**src/rtl/axi_lite_aw_slave_if.sv**
```systemverilog
// rtl/axi_lite_aw_slave_if.sv - AXI-lite write-address channel plus local consumer port bundle
interface axi_lite_aw_slave_if #(
    parameter int DEPTH = 4
);
    logic [31:0]              AWADDR;
    logic                     AWVALID;
    logic                     AWREADY;
    logic [31:0]              addr_out;
    logic                     addr_err;
    logic                     addr_valid;
    logic                     addr_ready;
    logic [$clog2(DEPTH):0]   level;
    logic [7:0]               err_cnt;

    modport slave (
        input  AWADDR, AWVALID, addr_ready,
        output AWREADY, addr_out, addr_err, addr_valid, level, err_cnt
    );

    modport master (
        output AWADDR, AWVALID, addr_ready,
        input  AWREADY, addr_out, addr_err, addr_valid, level, err_cnt
    );
endinterface

```
**src/rtl/axi_lite_aw_slave.sv**
```systemverilog
// rtl/axi_lite_aw_slave.sv - AXI-lite AW slave with region decode and fall-through address buffer
module axi_lite_aw_slave #(
    parameter int          DEPTH     = 4,
    parameter logic [31:0] BASE_ADDR = 32'h0000_0000,
    parameter logic [31:0] ADDR_MASK = 32'hFFFF_F000
) (
    input  logic                 clk,
    input  logic                 reset,
    axi_lite_aw_slave_if.slave   bus
);
    localparam int AW = $clog2(DEPTH);
    localparam int LW = AW + 1;

    logic [32:0]   mem_q [DEPTH];
    logic [AW-1:0] wr_ptr_q, wr_ptr_d;
    logic [AW-1:0] rd_ptr_q, rd_ptr_d;
    logic [LW-1:0] level_q, level_d;
    logic          awready_q, awready_d;
    logic [7:0]    err_cnt_q, err_cnt_d;

    logic push, pop, err_in;

    assign err_in = ((bus.AWADDR & ADDR_MASK) != (BASE_ADDR & ADDR_MASK));
    assign push   = bus.AWVALID && awready_q;
    // Popping an empty buffer is impossible because addr_valid gates the pop.
    assign pop    = (level_q != '0) && bus.addr_ready;

    always_comb begin
        wr_ptr_d  = wr_ptr_q;
        rd_ptr_d  = rd_ptr_q;
        err_cnt_d = err_cnt_q;
        level_d   = level_q + LW'(push) - LW'(pop);
        if (push) begin
            wr_ptr_d = wr_ptr_q + 1'b1;
            if (err_in && (err_cnt_q != 8'hFF)) begin
                err_cnt_d = err_cnt_q + 8'd1;
            end
        end
        if (pop) begin
            rd_ptr_d = rd_ptr_q + 1'b1;
        end
        // Ready looks only at the post-edge level, so a full buffer never bypasses.
        awready_d = (level_d < LW'(DEPTH));
    end

    always_ff @(posedge clk or posedge reset) begin
        if (reset) begin
            wr_ptr_q  <= '0;
            rd_ptr_q  <= '0;
            level_q   <= '0;
            awready_q <= 1'b0;
            err_cnt_q <= '0;
        end else begin
            wr_ptr_q  <= wr_ptr_d;
            rd_ptr_q  <= rd_ptr_d;
            level_q   <= level_d;
            awready_q <= awready_d;
            err_cnt_q <= err_cnt_d;
        end
    end

    always_ff @(posedge clk) begin
        if (push) begin
            mem_q[wr_ptr_q] <= {err_in, bus.AWADDR};
        end
    end

    assign {bus.addr_err, bus.addr_out} = mem_q[rd_ptr_q];
    assign bus.addr_valid = (level_q != '0);
    assign bus.AWREADY    = awready_q;
    assign bus.level      = level_q;
    assign bus.err_cnt    = err_cnt_q;
endmodule

```
**src/flat_wrapper.sv**
```systemverilog
// flat-port wrapper written by rule: the top's interface ports become plain ports
module axi_lite_aw_slave_flat 
#(
    parameter int          DEPTH     = 4,
    parameter logic [31:0] BASE_ADDR = 32'h0000_0000,
    parameter logic [31:0] ADDR_MASK = 32'hFFFF_F000
)
  (clk, reset, bus_AWADDR, bus_AWVALID, bus_addr_ready, bus_AWREADY, bus_addr_out, bus_addr_err, bus_addr_valid, bus_level, bus_err_cnt);
  axi_lite_aw_slave_if #(.DEPTH(DEPTH)) bus_i ();
  input  logic clk;
  input  logic reset;
  input wire logic [$bits(bus_i.AWADDR)-1:0] bus_AWADDR;
  input wire logic [$bits(bus_i.AWVALID)-1:0] bus_AWVALID;
  input wire logic [$bits(bus_i.addr_ready)-1:0] bus_addr_ready;
  output wire logic [$bits(bus_i.AWREADY)-1:0] bus_AWREADY;
  output wire logic [$bits(bus_i.addr_out)-1:0] bus_addr_out;
  output wire logic [$bits(bus_i.addr_err)-1:0] bus_addr_err;
  output wire logic [$bits(bus_i.addr_valid)-1:0] bus_addr_valid;
  output wire logic [$bits(bus_i.level)-1:0] bus_level;
  output wire logic [$bits(bus_i.err_cnt)-1:0] bus_err_cnt;
  assign bus_i.AWADDR = bus_AWADDR;
  assign bus_i.AWVALID = bus_AWVALID;
  assign bus_i.addr_ready = bus_addr_ready;
  assign bus_AWREADY = bus_i.AWREADY;
  assign bus_addr_out = bus_i.addr_out;
  assign bus_addr_err = bus_i.addr_err;
  assign bus_addr_valid = bus_i.addr_valid;
  assign bus_level = bus_i.level;
  assign bus_err_cnt = bus_i.err_cnt;
  axi_lite_aw_slave #(.DEPTH(DEPTH), .BASE_ADDR(BASE_ADDR), .ADDR_MASK(ADDR_MASK)) u_core (.clk(clk), .reset(reset), .bus(bus_i));
endmodule
```
**config.mk**
```make
export PLATFORM = asap7
export DESIGN_NAME = axi_lite_aw_slave_flat
export DESIGN_NICKNAME = d
export VERILOG_FILES = /design/src/rtl/axi_lite_aw_slave_if.sv /design/src/rtl/axi_lite_aw_slave.sv /design/src/flat_wrapper.sv
export SDC_FILE = /design/constraint.sdc
export NUM_CORES = 1
export LEC_CHECK = 0
export BUFFER_PORTS_ARGS = -buffer_cell BUFx2_ASAP7_75t_R
export CORE_AREA = 1 1 18.7 18.9
export CORNER = WC
export DETAILED_ROUTE_END_ITERATION = 8
export DIE_AREA = 0 0 19.7 19.9
export GPL_TIMING_DRIVEN = 0
export MAX_ROUTING_LAYER = M5
export PLACE_DENSITY = 0.46
export SYNTH_ARGS = -nofsm -noshare
export SYNTH_HDL_FRONTEND = slang
export SYNTH_SLANG_ARGS = --single-unit
export TNS_END_PERCENT = 1
```
**constraint.sdc**
```tcl
# times in ps, capacitances in fF
create_clock -name clk -period 535 [get_ports clk]
set_input_delay 107 -clock clk [delete_from_list [all_inputs] [get_ports clk]]
set_output_delay 107 -clock clk [all_outputs]
set_load 2 [all_outputs]
```
==> flow_summary.toml, run 1 <==
[route]
wl_per_cell_um = 2.27
drtIter0Drc = 125
num_vias = 6412
drc = 0
ant_nets = 0
first_pass_iters = 5
vias_per_cell = 6.46
wl_um = 2260

[sta]
fmax_mhz = 1770
fin_skew_ps = 8.35
worst_pin_slew_ps = 215
worst_slack_ps = -30.9
hold_viol_final = 0
rsz0062_at_grt = "true"
setup_tns_ps = -850
holdWs_ps = 20.5
setup_viol = 33
fin_crit_ps = 566
maxSlewHeadroom_pct = 32.9
maxSlewViolCount = 0
fin_crit_sh_pct = 106

[worst_setup_path]
crit_arrival_ps = 459
rrSetupSlack_ps = 48
cpMaxStageDelayCell = "DFFASRHQNx1"
path_max_fanout = 10
required_ps = 428
crit_top_cell = "BUFx6f"
path_cells = "BUFx6f, BUFx6f, NAND2x1, OA211x2, AO21x1, BUFx2"
crit_type = "flip-flop to output pin"
max_stage_delay_ps = 98
setup.worst_path.start_class = "flip-flop"
cp-end-kind = "output pin"

[logic_synthesis]
synth-seq-cells = 148
syn_area_um2 = 96.0
synth_area_leaders = "DFFHQNx1, AO21x1, NOR2x1"
synth_cell_types = 26
synthFlopType = "DFFHQNx1"
syn_inst = 733
synth_top_cell_by_area = "DFFHQNx1"
syn_avg_cell_area_um2 = 0.131
ys_top_cells_by_count = "AO21x1, NOR2x1, DFFHQNx1, INVx1, BUFx2"
synth_top_area_share_pct = 40.1
async_reset_ff_share_pct = 10.8
ys_seq_area_share_pct = 46.4
yosysMostFrequentCell = "AO21x1"
synth_warnings = 1

[pwr]
leakage_uw = 1.22
peakVddDrop_uv = 3080
powerDensity_mw_per_mm2 = 14100

[global_routing]
grt_pass1_vias = 6101
grt_first_pass_wirelength_um = 3410
grt_max_degree = 17
grt_overflow = 0
grt_usage_pct = 9.35

[clocking]
clk_pin_slew_ps = 25
clockRootBuffer = "BUFx4"
cts_sinks = 148
clockBufferDepth = 2
clock_latency_ps = 126
cts_max_level = 4
cts_setup_buffers = 0
numCtsBuffers = 17
cts_tree = "done"

[finish]
area_delta_synth_final_pct = 17.0
nets = 885
num_antenna_cells = 0
drive_gt1_share_pct = 29.0

[die]
fp.dieH_um = 19.9
start_util_pct = 30.5
ios = 82
dieArea_um2 = 392
rows = 66
core_area_um2 = 315
die_x_um = 19.7

[run]
drv_cap = 0

[placed_design]
place.gp.congestion = 0.578
portBuffers = 81
hpwlAfterDp_um = 1580

[worst_hold_path]
hp-class = "input port to flip-flop"

[run_status]
violations = "negative setup slack"
outcome = "finished with violations"
-- where the power goes --
group	total [uW]	switching (uW)	internal [uW]
combinational	732	340	391
clock	248	101	147
sequential	603	99.3	503
total	1580	540	1040
-- per-stage QoR --
| stage | area (um^2) | util [%] | total power, uW | setup WS [ps] | std cells |
|---|---|---|---|---|---|
| 5_1_grt | 112 | 35.7 | 1650 | -56.2 | 992 |
| 3_5_place_dp | 106 | 33.8 | 1340 | 16.4 | 961 |
| 2_1_floorplan | 96.7 | - | 1180 | 54.4 | 748 |
| 3_3_place_gp | 106 | 33.8 | 1340 | 18.2 | 961 |
| 4_1_cts | 112 | 35.7 | 1600 | -39.0 | 992 |
| 6_report | 112 | 35.7 | 1580 | -30.9 | 992 |
-- state kept, by name, indices dropped and copies added (netlist names) --
signal              cells
u_core.wr_ptr_q         2
u_core.bus.level        3
u_core.bus.err_cnt      8
u_core.rd_ptr_q         2
u_core.bus.AWREADY      1
u_core.mem_q          132
-- placed cells by master (no fill, tap or decap), drive strengths merged --
master,synthesis,layout
OR3,2,2
AO21,162,162
INV,55,61
AND2,2,2
AND3,8,8
FA,1,1
OR2,33,33
NAND3,1,1
OR4,6,6
NAND2,38,38
DFFHQN,132,132
OA211,34,34
OR5,2,2
BUF,50,156
TIEHI,1,16
XNOR2,9,9
OA21,5,5
NOR2,137,137
AOI21,6,6
OAI21,33,33
DFFASRHQN,16,16
-- logic make-up after synthesis --
kind of cell / Yosys count / share of synthesized area (%)
compound gates: 240 / 24.2
xor+xnor: 9 / 1.53
fa+ha+maj: 1 / 0.213
buf+inv: 105 / 6.53
flops: 148 / 46.4
other cells: 1 / 0.0456
simple gates: 229 / 21.1
-- repair_timing --
item | CTS | global route
setup endpoints to repair | 33 | 33
gates resized for setup | 30 | 2
hold buffers | 0 | 0
-- metal layers --
| layer | routed length (um) | part of all wire, % | track usage (%) | vias to the layer above |
|---|---|---|---|---|
| M1 | - | - | - | 2614 |
| M2 | 1050 | 47 | 17.6 | 3519 |
| M3 | 1030 | 46 | 13.6 | 225 |
| M4 | 114 | 5.1 | 2.41 | 54 |
| M5 | 54 | 2.4 | 1.51 | 0 |
| M6 | 0 | 0 | - | 0 |
| M7 | 0 | 0 | - | - |
-- path summary, 6_finish.rpt --
path / endpoint / startpoint / cells after the start
max reg2reg: u_core.bus.AWREADY / u_core.bus.level[1] / 9
min reg2reg: u_core.bus.err_cnt[7] / u_core.bus.err_cnt[7] / 1
min in group asynchronous: u_core.bus.err_cnt[5] / reset / 2
max: bus_addr_out[1] / u_core.rd_ptr_q[0] / 6
max in group asynchronous: u_core.rd_ptr_q[1] / reset / 2
min: u_core.mem_q[3][28] / bus_AWADDR[28] / 2
-- final cells by class --
| cell class | count | area (um^2) |
|---|---|---|
| Timing Repair Buffer | 81 | 5.90 |
| Sequential cell | 148 | 44.6 |
| Clock inverter | 6 | 0.437 |
| Tie cell | 16 | 0.700 |
| Fill cell | 1641 | 202 |
| Buffer | 50 | 4.49 |
| Clock buffer | 25 | 4.80 |
| Tap cell | 132 | 3.85 |
| Multi-Input combinational cell | 479 | 45.2 |
| Inverter | 55 | 2.49 |
-- worst max-delay path: cells and delay by family, from the launching register on --
kind / cells / cell delay (ps)
and+or+nand+nor: 1 / 16
AOI/OAI and AO/OA: 2 / 92
buffers and inverters: 3 / 120
DFF: 1 / 98
Note: power is estimated with default switching activity, not from simulation.
==> run 2: changes to the inputs <==
CORE_AREA = 1 1 16.9 21   (was 1 1 18.7 18.9)
CTS_BUF_LIST = BUFx16f_ASAP7_75t_R   (was default)
DIE_AREA = 0 0 17.9 22   (was 0 0 19.7 19.9)
==> run 2 against run 1 <==
  * The flow now finishes without violations
  * Global-route usage increased by 0.056 points
  * Largest cell class unchanged
  * Clock power increased by 28%
  * First-iteration DRC count increased by 11%
  * Clock skew decreased by 1.6 ps
  * Highest routed layer unchanged
  * Sequential power about the same
  * Via count increased by 1.6%
  * Sequential share of layout area decreased by 0.79 points
  * Flip-flop and latch count unchanged
  * Fmax increased by 7.9%
==> flow_summary.toml, run 2 (synthesized netlist as in run 1, its figures left out) <==
[placed_design]
dpl_cell_area_um2 = 107
place_inst = 975
hpwlAfterDp_um = 1600
portBuffers = 81
place.gp.congestion = 0.575

[sta]
fin_crit_ps = 525
holdWs_ps = 65.6
fin_skew_ps = 6.74
worst_pin_slew_ps = 215
maxSlewHeadroom_pct = 32.9
rsz0062_at_grt = "true"
fin_crit_sh_pct = 98.0
setup_viol = 0
fmax_mhz = 1910
maxSlewViolCount = 0
hold_viol_final = 0

[clocking]
clockRootBuffer = "BUFx16f"
hold_buffers = 0
cts_max_level = 4
clockBufferDepth = 2
clock_latency_ps = 84
cts_tree = "done"
numCtsBuffers = 17
clk_pin_slew_ps = 17
cts_sinks = 148

[worst_setup_path]
crit_arrival_ps = 418
setup.worst_path.start_class = "flip-flop"
rrSetupSlack_ps = 41
cp-end-kind = "output pin"
crit_type = "flip-flop to output pin"
cp.buffers_inverters = 3
required_ps = 428
cpMaxStageDelayCell = "DFFASRHQNx1"
path_cells = "BUFx6f, BUFx4f, NAND2x1, OA211x2, AO21x1, BUFx2"
max_stage_delay_ps = 92
path_max_fanout = 10
crit_family = "buffers and inverters"

[global_routing]
m2_usage_pct = 16.6
grt_usage_pct = 9.41
grt_max_degree = 17
grt_overflow = 0
use_m3_pct = 14.7
grt_first_pass_wirelength_um = 3490
busiest_layer = "M2"
grt_util_m4_pct = 1.92
grt_pass1_vias = 6316

[finish]
fin_util_pct = 36.8
layout_common_cells = "AO21x1, NOR2x1, DFFHQNx1"
largest_register = "u_core.mem_q"
seqCellArea_um2 = 44.6
multi_input_area_um2 = 45.2
nets = 886
area_delta_synth_final_pct = 19.4
final_common_cell = "AO21x1"
num_antenna_cells = 0
layout.cells.non_filler = 1008
drive_gt1_share_pct = 28.8
finalInstanceArea_um2 = 115
nFillCells = 1591
largest_reg_flops = 132

[die]
ios = 82
core_area_um2 = 312
fp.dieH_um = 22
rows = 73
start_util_pct = 30.8
die_x_um = 17.9
dieArea_um2 = 394

[worst_hold_path]
hp-class = "input port to flip-flop"

[pwr]
leakage_uw = 1.26
peakVddDrop_uv = 4360
powerDensity_mw_per_mm2 = 14500
power_uw = 1660

[run_status]
outcome = "finished, final reports clean"

[route]
drc = 0
num_vias = 6514
ant_nets = 0
wl_per_cell_um = 2.28
drtIter0Drc = 139
wl_um = 2300
vias_per_cell = 6.46
first_pass_iters = 4

[run]
drv_cap = 0
## run 2: cell count changes in the layout (fill, tap and decap cells not counted), sizes merged
cell  delta
BUF      -4
INV      +6
## run 2: worst register-to-register path, stage delays in order, from the launching register on
cell	delay [ps]
DFFASRHQNx1	122
NAND3x1	57
AND2x2	47
NAND2x1	24
OA21x2	38
NOR2x1	22
FAx1	30
XNOR2x2	52
XNOR2x2	56
INVx1	14
## run 2: stage by stage
stage	TNS (ps)	setup WS [ps]
2_1_floorplan	0	54.4
3_3_place_gp	0	18.3
3_5_place_dp	0	17.6
4_1_cts	-3.78	-1.58
5_1_grt	-11.6	-3.99
6_report	0	10.5
## run 2: final timing paths
kind,cells after the start,from,end
setup / recovery,6,u_core.rd_ptr_q[0],bus_addr_out[1]
max in group asynchronous,2,reset,u_core.bus.err_cnt[0]
min in group asynchronous,2,reset,u_core.bus.err_cnt[1]
hold / removal,2,bus_AWADDR[7],u_core.mem_q[0][7]
setup reg to reg,9,u_core.bus.level[1],u_core.bus.AWREADY
hold reg to reg,1,u_core.bus.err_cnt[7],u_core.bus.err_cnt[7]
## run 2: what timing repair did
item,in CTS,in global routing
setup endpoints to repair,32,31
gates resized for setup,22,6
pin swaps,0,0
setup buffers,0,1
## run 2: final cells by class
cell class              instances  share of cell area (%)
well taps                     146                    3.71
flip-flops and latches        148                    38.9
inverters                      55                    2.16
repair buffers                 82                    5.21
plain buffers                  50                    3.87
clock inverters                12                   0.610
clock buffers                  20                    5.59
multi-input cells             479                    39.4
tie cells                      16                   0.610
## run 2: routing by layer
layer	part of all wire, %	wire [um]
M7	0	0
M6	0	0
M5	2.7	62
M4	4.5	103
M3	49	1130
M2	44	1000
## run 2: report_power, final
part / total [uW] / internal, uW / switching (uW)
sequential: 605 / 506 / 99.3
combinational: 734 / 390 / 343
clock: 318 / 204 / 114
total: 1660 / 1100 / 556
==> run 3: changes to the inputs <==
SETUP_SLACK_MARGIN = 50.0   (was default)
==> run 3 against run 2 <==
  * First-iteration DRC count fell by 5.8%
  * Flip-flop and latch count did not move
  * Cell count barely moved
  * Hold slack barely moved
  * Global-route usage barely moved
  * Critical endpoint is now bus_addr_out[15]
  * Largest cell class unchanged
  * Largest power group unchanged
==> flow_summary.toml, run 3 (synthesized netlist as in run 1, its figures left out) <==
[sta]
maxSlewHeadroom_pct = 32.9
maxSlewViolCount = 0
hold_viol_final = 0
fin_crit_ps = 521
worst_pin_slew_ps = 215
rsz0062_at_grt = "true"
fmax_mhz = 1920
holdWs_ps = 65.6
fin_crit_sh_pct = 97.3
setup_tns_ps = 0
setup_viol = 0
fin_skew_ps = 6.36

[global_routing]
grt_overflow = 0
grt_pass1_vias = 6322
grt_max_degree = 17
grt_first_pass_wirelength_um = 3500
grt_usage_pct = 9.41

[worst_setup_path]
ff2ff_path_depth = 9
max_stage_delay_ps = 99
rrSetupSlack_ps = 41
required_ps = 428
crit_family = "buffers and inverters"
crit_arrival_ps = 414
path_max_fanout = 10
path_cells = "BUFx6f, BUFx2, OA211x2, AO21x1, BUFx2"
cp-end-kind = "output pin"
cp.buffers_inverters = 3
crit_type = "flip-flop to output pin"
r2r_start = "u_core.bus.level[1]"
worstReg2RegEnd = "u_core.bus.AWREADY"
setup.worst_path.start_class = "flip-flop"
crit_top_cell = "BUFx2"
cpMaxStageDelayCell = "DFFASRHQNx1"

[die]
start_util_pct = 30.8
fp.dieH_um = 22
die_x_um = 17.9
core_area_um2 = 312
ios = 82
dieArea_um2 = 394
rows = 73

[finish]
largest_reg_flops = 132
num_antenna_cells = 0
drive_gt1_share_pct = 28.9
layout_common_cells = "AO21x1, NOR2x1, DFFHQNx1"
area_delta_synth_final_pct = 19.7
final_common_cell = "AO21x1"
largest_register = "u_core.mem_q"
nets = 887
nFillCells = 1594

[route]
wl_per_cell_um = 2.28
ant_nets = 0
wl_um = 2300
vias_per_cell = 6.49
num_vias = 6553
drtIter0Drc = 131
drc = 0
first_pass_iters = 4

[run]
drv_cap = 0

[worst_hold_path]
hold_end = "u_core.mem_q[0][6]"
min_from = "bus_AWADDR[6]"
hp-class = "input port to flip-flop"
holdPathStages = 2

[run_status]
outcome = "finished, final reports clean"

[clocking]
cts_tree = "done"
clockRootBuffer = "BUFx16f"
clockBufferDepth = 2
clock_latency_ps = 83
hold_buffers = 0
numCtsBuffers = 17
cts_sinks = 148
cts_max_level = 4
clk_pin_slew_ps = 17

[pwr]
powerDensity_mw_per_mm2 = 14500
peakVddDrop_uv = 4360
leakage_uw = 1.27

[placed_design]
portBuffers = 81
place.gp.congestion = 0.575
hpwlAfterDp_um = 1600
run 3: worst max-delay path by stage:
stage,from,end,slack [ps],cells after the start
6_report,u_core.rd_ptr_q[0],bus_addr_out[15],14,5
5_1_grt,u_core.rd_ptr_q[0],bus_addr_out[30],1,6
4_1_cts,u_core.rd_ptr_q[0],bus_addr_out[30],5,6
3_5_place_dp,u_core.rd_ptr_q[0],bus_addr_out[30],18,6
3_3_place_gp,u_core.rd_ptr_q[0],bus_addr_out[30],18,6
2_1_floorplan,u_core.bus.level[1],u_core.bus.AWREADY,54,9
run 3: timing repair:
action	in CTS	in global routing
resized for setup	29	6
endpoints found under the setup margin	34	34
setup buffers	0	2
run 3: final cells by class:
cell class,instances,area (um^2),area share [%]
Multi-Input combinational cell,479,45.2,39.3
Sequential cell,148,44.6,38.8
Tap cell,146,4.26,3.71
Timing Repair Buffer,83,6.07,5.28
Tie cell,16,0.700,0.609
Clock inverter,12,0.700,0.609
Buffer,50,4.55,3.96
Clock buffer,20,6.42,5.58
Inverter,55,2.51,2.18
run 3: per-layer routing:
| metal | vias to the layer above | wire [um] | global-route usage [%] |
|---|---|---|---|
| M1 | 2619 | - | - |
| M2 | 3663 | 1000 | 16.6 |
| M3 | 213 | 1140 | 14.7 |
| M4 | 58 | 98 | 1.92 |
| M5 | 0 | 62 | 1.92 |
| M6 | 0 | 0 | - |
| M7 | - | 0 | - |
run 3: power breakdown:
part | switching (uW) | total [uW] | internal, uW
clock network | 114 | 318 | 204
logic | 345 | 739 | 394
registers | 99.3 | 605 | 506
run 3: worst register-to-register path: stages, from the launching register on:
cell	delay, ps
DFFASRHQNx1	122
NAND3x1	57
AND2x2	47
NAND2x1	24
OA21x2	38
NOR2x1	22
FAx1	30
XNOR2x2	52
XNOR2x2	56
INVx1	14
run 3: metrics by stage:
stage | area, um^2 | setup WS [ps] | total power [uW] | cells | util, %
detailed placement | 107 | 17.6 | 1340 | 975 | 34.3
finish | 115 | 14.2 | 1660 | 1009 | 36.8
global placement | 107 | 18.3 | 1340 | 975 | 34.3
floorplan | 96.7 | 54.4 | 1180 | 748 | -
CTS | 115 | 4.87 | 1670 | 1007 | 36.8
global route | 115 | 1.38 | 1730 | 1009 | 36.8
